<file path="src/rtl/store_buffer.sv">
// Posted-write store buffer: a circular FIFO of pending stores that drains on idle
// memory cycles, forwards buffered data to loads, and forces a drain after a load stall.
module store_buffer #(
  parameter int ADDR_W    = 64,
  parameter int DATA_W    = 64,
  parameter int DEPTH     = 4,
  parameter int MAX_STALL = 8
) (
  input  logic              clock_i,
  input  logic              reset_i,
  input  logic              st_valid_i,
  output logic              st_ready_o,
  input  logic [ADDR_W-1:0] st_addr_i,
  input  logic [DATA_W-1:0] st_data_i,
  input  logic              ld_valid_i,
  output logic              ld_ready_o,
  input  logic [ADDR_W-1:0] ld_addr_i,
  output logic [DATA_W-1:0] ld_data_o,
  output logic              ld_fwd_o,
  output logic              empty_o,
  output logic              mem_read_o,
  output logic              mem_write_o,
  output logic [ADDR_W-1:0] mem_address_o,
  output logic [DATA_W-1:0] mem_writeData_o,
  input  logic [DATA_W-1:0] mem_readData_i
);

  localparam int PTR_W = $clog2(DEPTH);
  localparam int CNT_W = $clog2(DEPTH + 1);
  localparam int STL_W = $clog2(MAX_STALL + 1);
  localparam logic [CNT_W-1:0] CNT_FULL  = CNT_W'(DEPTH);
  localparam logic [STL_W-1:0] STALL_MAX = STL_W'(MAX_STALL);

  logic [ADDR_W-1:0] addr_q [DEPTH];
  logic [DATA_W-1:0] data_q [DEPTH];
  logic [PTR_W-1:0]  head_q, head_d, tail_q, tail_d;
  logic [CNT_W-1:0]  count_q, count_d;
  logic [STL_W-1:0]  stall_q, stall_d;

  logic              push, pop, force_drain, is_empty;
  logic              fwd_hit;
  logic [DATA_W-1:0] fwd_data;
  logic [PTR_W-1:0]  idx;

  assign is_empty    = (count_q == '0);
  assign empty_o     = is_empty;
  assign st_ready_o  = (count_q != CNT_FULL);
  assign force_drain = (stall_q == STALL_MAX) && !is_empty;
  assign push        = st_valid_i && st_ready_o;
  assign pop         = mem_write_o;

  always_comb begin
    mem_read_o      = 1'b0;
    mem_write_o     = 1'b0;
    mem_address_o   = '0;
    mem_writeData_o = '0;
    ld_ready_o      = 1'b1;
    if (force_drain) begin
      mem_write_o     = 1'b1;
      mem_address_o   = addr_q[head_q];
      mem_writeData_o = data_q[head_q];
      ld_ready_o      = 1'b0;
    end else if (ld_valid_i) begin
      mem_read_o    = 1'b1;
      mem_address_o = ld_addr_i;
    end else if (!is_empty) begin
      mem_write_o     = 1'b1;
      mem_address_o   = addr_q[head_q];
      mem_writeData_o = data_q[head_q];
    end
    // Registers clear asynchronously; the input-driven read path is masked as well.
    if (reset_i) begin
      mem_read_o      = 1'b0;
      mem_write_o     = 1'b0;
      mem_address_o   = '0;
      mem_writeData_o = '0;
      ld_ready_o      = 1'b1;
    end
  end

  // Scan oldest to youngest so the youngest matching entry wins.
  always_comb begin
    fwd_hit  = 1'b0;
    fwd_data = '0;
    idx      = '0;
    for (int i = 0; i < DEPTH; i++) begin
      idx = head_q + PTR_W'(i);
      if ((CNT_W'(i) < count_q) && (addr_q[idx] == ld_addr_i)) begin
        fwd_hit  = 1'b1;
        fwd_data = data_q[idx];
      end
    end
  end

  assign ld_fwd_o  = ld_valid_i && ld_ready_o && fwd_hit && !reset_i;
  assign ld_data_o = ld_fwd_o ? fwd_data : mem_readData_i;

  always_comb begin
    head_d  = pop  ? head_q + PTR_W'(1) : head_q;
    tail_d  = push ? tail_q + PTR_W'(1) : tail_q;
    count_d = count_q;
    if (push && !pop)      count_d = count_q + CNT_W'(1);
    else if (!push && pop) count_d = count_q - CNT_W'(1);
    stall_d = stall_q;
    if (pop || is_empty)                           stall_d = '0;
    else if (ld_valid_i && (stall_q != STALL_MAX)) stall_d = stall_q + STL_W'(1);
  end

  always_ff @(posedge clock_i or posedge reset_i) begin
    if (reset_i) begin
      head_q  <= '0;
      tail_q  <= '0;
      count_q <= '0;
      stall_q <= '0;
    end else begin
      head_q  <= head_d;
      tail_q  <= tail_d;
      count_q <= count_d;
      stall_q <= stall_d;
    end
  end

  always_ff @(posedge clock_i) begin
    if (push) begin
      addr_q[tail_q] <= st_addr_i;
      data_q[tail_q] <= st_data_i;
    end
  end

endmodule

</file>
<file path="config.mk">
export PLATFORM = ihp-sg13g2
export DESIGN_NAME = store_buffer
export DESIGN_NICKNAME = d
export VERILOG_FILES = /design/src/rtl/store_buffer.sv
export SDC_FILE = /design/constraint.sdc
export NUM_CORES = 2
export LEC_CHECK = 0
export BUFFER_PORTS_ARGS = -buffer_cell sg13g2_buf_2
export CAP_MARGIN = 20
export CORE_MARGIN = 35
export CORE_UTILIZATION = 56
export DETAILED_ROUTE_END_ITERATION = 8
export GPL_TIMING_DRIVEN = 0
export PLACE_DENSITY = 0.86
export SLEW_MARGIN = 20
export SYNTH_ARGS = -nofsm -noshare
export SYNTH_HDL_FRONTEND = slang
export SYNTH_SLANG_ARGS = --single-unit
</file>
<file path="constraint.sdc">
create_clock -name clock_i -period 2.3 [get_ports clock_i]
set_input_delay 0.23 -clock clock_i [delete_from_list [all_inputs] [get_ports clock_i]]
set_output_delay 0.23 -clock clock_i [all_outputs]
set_load 0.02 [all_outputs]
</file>
Word-level counts from Yosys, hierarchy flattened --
Memories as Yosys holds them, arrays and structs flattened. Index checks and enable logic that the tools add are counted.
Operators by class: add/subtract/negate cells 7, $mul 0, div/mod/pow operators 0, magnitude comparators 4, equal/unequal tests 7, shifts and indexed selects 0, muxes and demuxes 32, bitwise gates (word level) 0, reduce and logical (&&, ||, !) cells 20
Operator list (number):
- 64-bit two-way mux | 13
- 64-bit equality test | 4
- 1-bit two-way mux | 15
- 1-bit logical AND | 12
- 4-bit two-way mux | 2
- 1-bit by 3-bit < comparator with 1-bit output, first input constant | 2
- 2-bit by 3-bit < comparator with 1-bit output, first input constant | 2
- 3-bit two-way mux | 2
- 2-bit by 1-bit adder with 2-bit output, second input constant | 2
- 2-bit adder, second input constant | 2
- 4-bit by 1-bit adder with 4-bit output, second input constant | 1
- 4-bit equality test, second input constant | 1
- 1-bit logical NOT | 4
- 4-bit inequality test, second input constant | 1
- 2-bit nonzero test | 2
- 3-bit by 1-bit adder with 3-bit output, second input constant | 1
- 3-bit logical NOT | 1
- 3-bit inequality test, second input constant | 1
- 3-bit by 1-bit subtractor with 3-bit output, second input constant | 1
- 1-bit logical OR | 1
Word-level totals: flip-flop bits (word level) 11, latch bits 0, RAM bits 512, bits in read-only memories 0, word-level logic and storage cells 76, memories kept 2
Memories:
- addr_q | words 4, width 64, rd ports 4, clocked after Yosys merged registers in 0, wr ports 1, RTL line 34 | logic [ADDR_W-1:0] addr_q [DEPTH];
- data_q | words 4, width 64, rd ports 4, clocked after Yosys merged registers in 0, wr ports 1, RTL line 35 | logic [DATA_W-1:0] data_q [DEPTH];

Logic depth before layout (Yosys ltp) --
An unclocked memory read counts as a cell.
depth in word-level cells 10, depth in mapped cells 18, depth with buffers taken out 10

Worst setup path before layout --
Ideal clock, no wire load.
path type flip-flop to output port, start register head_q[0], end output ld_data_o[14], data arrival time 2.090 ns, required time 2.070 ns, setup slack -0.020 ns, stages on the path, launching flop included 18, path through dfrbpq_1 buf_16 buf_16 buf_16 mux2_1 mux2_1 a221oi_1 nand4_1 nor4_2 and4_1 buf_8 a22oi_1 buf_4 a21oi_2 buf_8 buf_16 nor2_1 a21oi_1
Between the ends: longest elaborated chain between the ends 10, elaborated cells between the ends (all ways) 24
RTL lines:
- start, declared | RTL line 36 | logic [PTR_W-1:0] head_q, head_d, tail_q, tail_d;
- start signal, assigned | RTL line 111 | head_q <= '0;
- start signal, assigned | RTL line 116 | head_q <= head_d;
- 2-bit by 1-bit adder with 2-bit output / memory read 4 x 64 bit (equally long branches)
- memory read 4 x 64 bit / 64-bit equality test (equally long branches)
- 64-bit equality test / 1-bit logical AND (equally long branches) | RTL line 88 | if ((CNT_W'(i) < count_q) && (addr_q[idx] == ld_addr_i)) begin
- 1-bit logical AND / 1-bit two-way mux (equally long branches) | RTL line 88
- 1-bit two-way mux (3 in series) | RTL line 88
- 1-bit logical AND (2 in series) | RTL line 95 | assign ld_fwd_o = ld_valid_i && ld_ready_o && fwd_hit && !reset_i;
- 64-bit two-way mux * | RTL line 96 | assign ld_data_o = ld_fwd_o ? fwd_data : mem_readData_i;
- end, declared | RTL line 18 | output logic [DATA_W-1:0] ld_data_o,
Every way passes the cells marked *; elsewhere a longest branch is shown, timed or not.

Worst setup path after layout --
start register head_q[0], end output ld_data_o[50]
Same word-level chain as after synthesis.

==> impl_metrics.csv <==
group,metric,value,unit
floorplan,nWellTaps,0,
hold_path,holdPathEnd,"addr_q[3][25]$_DFFE_PP_",
pwr,power.clock.fraction,11.7,%
synthesis,yosys_register_bits,523,
synthesis,synth.yosys.warnings,1,
placement,gp_congestion,0.897,
clock_network,cts-root-buf,"sg13g2_buf_16",
drt,vias_per_cell,9.01,
pwr,swShare,40.1,%
synthesis,synth_sequential_area_ratio,31.6,%
outcome,run_status,"complete, but fails checks",
sta,fin_tns_setup,-162.71,ns
synthesis,top_cells_by_area_synth,"sg13g2_dfrbpq_1 (32%), sg13g2_mux2_1 (20%), sg13g2_mux4_1 (14%)",
sta,final-setup-viol-count,388,
floorplan,ios,458,
job,timing.max_cap.violations,0,
hold_path,hold_path.class,"primary input to register",
setup_path,endpoint_kind,"primary output",
setup_path,worst_r2r_startpoint,"count_q[0]$_DFFE_PP0P_",
pwr,power_density,758,nW/um^2
placement,port-buffer-count,395,
synthesis,yosysUniqueCellTypes,41,
synthesis,synth_ff_type,"sg13g2_dfrbpq_1",
pwr,cellInternalPower,48200,uW
sta,slew_violations,0,
setup_path,timing_worst_setup_path_type,"register to primary output",
pwr,total_switching_power,32200,uW
drt,routedWlPerCell,60.0,um
grt,wire_length_of_the_first_global_routing_pass,432,mm
clock_network,numClockSinks,523,
synthesis,post_synth.cell_area_avg,18.1,sq um
pwr,power.leakage,3.51,uW
setup_path,crit_path_frequent_cell,"sg13g2_buf_16",
sta,hold_viol_final,0,
floorplan,floorplan_core_area,142000,sq um
pwr,irDropWorstVdd,0.0154,V
sta,finalCritPeriodShare,177,%
final_layout,finalNetCount,6414,
synthesis,synth.cell_area,81000,sq um
sta,slack_of_the_critical_path,-1.76,ns
sta,clock-skew-final,0.117,ns
floorplan,effective_utilization_at_floorplan,56.9,%
setup_path,critical_path.max_fanout,8,
sta,worst_slew_margin_rel,76.3,%
drt,detail_route.drc_violations,350,
final_layout,layout-drive-gt1-share,20.2,%
hold_path,min_delay_path_depth,2,
clock_network,clkTransAtPathRegs,0.03,ns
placement,hpwlAfterDp,247,mm
drt,routed_wirelength,370,mm
drt,detail_route.iter0.violations,10467,
floorplan,dieHeight,450,um
floorplan,die_width,450,um
setup_path,reg2reg_setup_slack,-0.46,ns
setup_path,worstPathRequired,2.07,ns
hold_path,worst_hold_startpoint,"st_addr_i[25]",
grt,grt_pass1_vias,44991,
setup_path,reg2reg_depth,12,
floorplan,die_area,203000,sq um
grt,number_of_antenna_violations_at_the_first_check_in_global_routing,3,
final_layout,areaGrowthSynthToFinish,31.2,%
drt,routed-via-count,55584,
setup_path,path_delay_family,"buffers and inverters",
outcome,failed_checks,"DRC, fanout limit, setup timing",
setup_path,worstPathCellList,"buf_16, buf_1, buf_8, buf_16, buf_8, buf_8, mux4_1, nand2_1, nand4_1, nor4_2, nand4_1, nor4_2, buf_8, a22oi_1, buf_4, buf_16, buf_16, buf_16, buf_16, buf_16, a221oi_1, nor2_2, buf_4",
drt,first_pass_iters,9,
sta,fmax,246,MHz
sta,unrepaired_setup_endpoints_after_global_routing,"yes",
sta,pins_over_their_fanout_limit,1,
drt,antenna_violating_nets_post_route,0,
setup_path,launching_element_type_of_the_critical_path,"register",
synthesis,netlist_instances,4480,
setup_path,cp_slowest_cell,"sg13g2_a221oi_1",
sta,worst-slew-pin-transition,0.594,ns
sta,finalWorstPathRequiredPeriod,4.06,ns
grt,largest_net_degree_at_the_start_of_global_routing,17,
pwr,pwr-share-comb,61.8,%
clock_network,htree_num_levels,4,
clock_network,number_of_cts_inserted_buffers,83,
floorplan,num_rows,99,
pwr,power.sequential.fraction,26.5,%
setup_path,worst_r2r_endpoint,"data_q[1][18]$_DFFE_PP_",
synthesis,yosysMostFrequentCell,"sg13g2_mux2_1",
synthesis,synth_commonest_cells,"sg13g2_mux2_1 (896), sg13g2_dfrbpq_1 (523), sg13g2_buf_1 (469)",
grt,overall_fraction_of_global_route_tracks_in_use,19.6,%
setup_path,worstPathBufferInverterCount,14,
clock_network,clock_latency,0.46,ns
setup_path,timing.critical_path.slowest_cell_delay,0.37,ns
pwr,post-layout-total-power,80500,uW
clock_network,tritoncts_clock_tree,"built",
grt,grt_remaining_overflow,0,
setup_path,worstPathArrival,3.83,ns
synthesis,synth_largest_area_cell,"sg13g2_dfrbpq_1",
synthesis,synth_largest_type_area_fraction,31.6,%
clock_network,clock_path_buffers,3,
==> per-layer routing <==
layer | GRT usage (%) | vias to the layer above | wire length, um
Metal1 | - | 19801 | -
Metal2 | 41.3 | 24689 | 132000
Metal3 | 27.2 | 8364 | 125000
Metal4 | 8.84 | 2730 | 88000
Metal5 | 2.81 | - | 25700
==> metrics by stage <==
stage	setup slack (ns)	utilization [%]	std cells	hold WS, ns	instance area [sq um]
after floorplan	-0.000656	-	4991	0.307	84900
after global placement	-0.953	62.2	5386	0.321	88500
after detailed placement	-3.53	63.9	5727	0.327	91000
after CTS	-1.46	70.6	6002	0.00929	101000
after global routing	-1.67	74.7	6171	-0.0185	106000
final	-1.76	74.7	6171	0.0424	106000
==> worst reg2reg max path, stage delays in order, from the launching register on <==
cell             delay, ns
sg13g2_dfrbpq_1       0.18
sg13g2_buf_1          0.17
sg13g2_nor2_2         0.11
sg13g2_nand2_1        0.13
sg13g2_and2_1         0.11
sg13g2_buf_1          0.10
sg13g2_nand2_1        0.10
sg13g2_or2_1          0.13
sg13g2_buf_1          0.31
sg13g2_buf_1          0.39
sg13g2_buf_1          0.28
sg13g2_buf_1          0.38
sg13g2_mux2_1         0.27
==> logic make-up after synthesis <==
kind of cell | after synthesis | synth area share, %
xor+xnor | 155 | 2.78
other cells | 1 | 0.00896
compound gates | 541 | 7.13
buf+inv | 926 | 11.1
flops | 523 | 31.6
simple gates | 1132 | 12.9
mux | 1202 | 34.4
==> power by group through the flow <==
stage | Sequential, uW | Clock, uW | Combinational, uW
after floorplan | 19800 | 0 | 27400
after global placement | 20400 | 0 | 37100
after detailed placement | 20700 | 0 | 39000
after CTS | 20700 | 9120 | 42000
after global routing | 21500 | 9600 | 49000
final | 21300 | 9380 | 49700
==> cell usage in the layout, fill, tap and decap left out, types with 19 or more instances in the layout <==
cell type / instances
sg13g2_a21oi_2: 37
sg13g2_a21oi_1: 102
sg13g2_buf_1: 756
sg13g2_nor2_2: 74
sg13g2_nor4_1: 80
sg13g2_dfrbpq_1: 519
sg13g2_tiehi: 512
sg13g2_xnor2_1: 150
sg13g2_mux2_1: 881
sg13g2_inv_1: 219
sg13g2_or2_1: 37
sg13g2_buf_4: 105
sg13g2_nand3b_1: 19
sg13g2_nor2b_1: 63
sg13g2_o21ai_1: 143
sg13g2_and2_1: 92
sg13g2_a21o_1: 48
sg13g2_a22oi_1: 130
sg13g2_nor2_1: 173
sg13g2_nand3_1: 56
sg13g2_nor3_1: 65
sg13g2_buf_8: 233
sg13g2_buf_2: 472
sg13g2_and4_1: 23
sg13g2_nand4_1: 167
sg13g2_mux4_1: 303
sg13g2_nand2b_1: 32
sg13g2_a221oi_1: 81
sg13g2_buf_16: 224
sg13g2_dlygate4sd3_1: 89
sg13g2_nor4_2: 27
sg13g2_nand2_1: 157
==> final cells by class <==
| cell class | instances | area [sq um] |
|---|---|---|
| Sequential cell | 523 | 25600 |
| Fill cell | 4686 | 36100 |
| Clock inverter | 2 | 16.3 |
| Multi-Input combinational cell | 3030 | 47200 |
| Clock buffer | 97 | 4400 |
| Inverter | 222 | 1240 |
| Tie cell | 512 | 3720 |
| Timing Repair Buffer | 1091 | 15100 |
| Antenna cell | 3 | 16.3 |
| Buffer | 691 | 8910 |
==> worst max-delay path by stage <==
stage,from,end,slack [ns],depth (start not counted)
global placement,head_q[0]$_DFFE_PP0P_,ld_data_o[56],-0.95,19
global route,head_q[0]$_DFFE_PP0P_,ld_data_o[21],-1.67,23
detailed placement,head_q[0]$_DFFE_PP0P_,ld_data_o[60],-3.53,25
CTS,head_q[0]$_DFFE_PP0P_,ld_data_o[56],-1.46,21
finish,head_q[0]$_DFFE_PP0P_,ld_data_o[50],-1.76,23
floorplan,head_q[0]$_DFFE_PP0P_,ld_data_o[14],-0.0007,16
==> registers in the layout (all words and copies together), names as in the netlist <==
signal   cells
tail_q       2
count_q      3
data_q     256
stall_q      4
addr_q     256
head_q       2
==> timing repair <==
| item | CTS | global route |
|---|---|---|
| gates resized for setup | 538 | 421 |
| setup endpoints to repair | 300 | 464 |
| hold endpoints to repair | 0 | 297 |
| pin swaps | 103 | 139 |
| hold buffers | 0 | 89 |
| setup buffers | 177 | 100 |
Note: power is estimated with default switching activity, not from simulation.
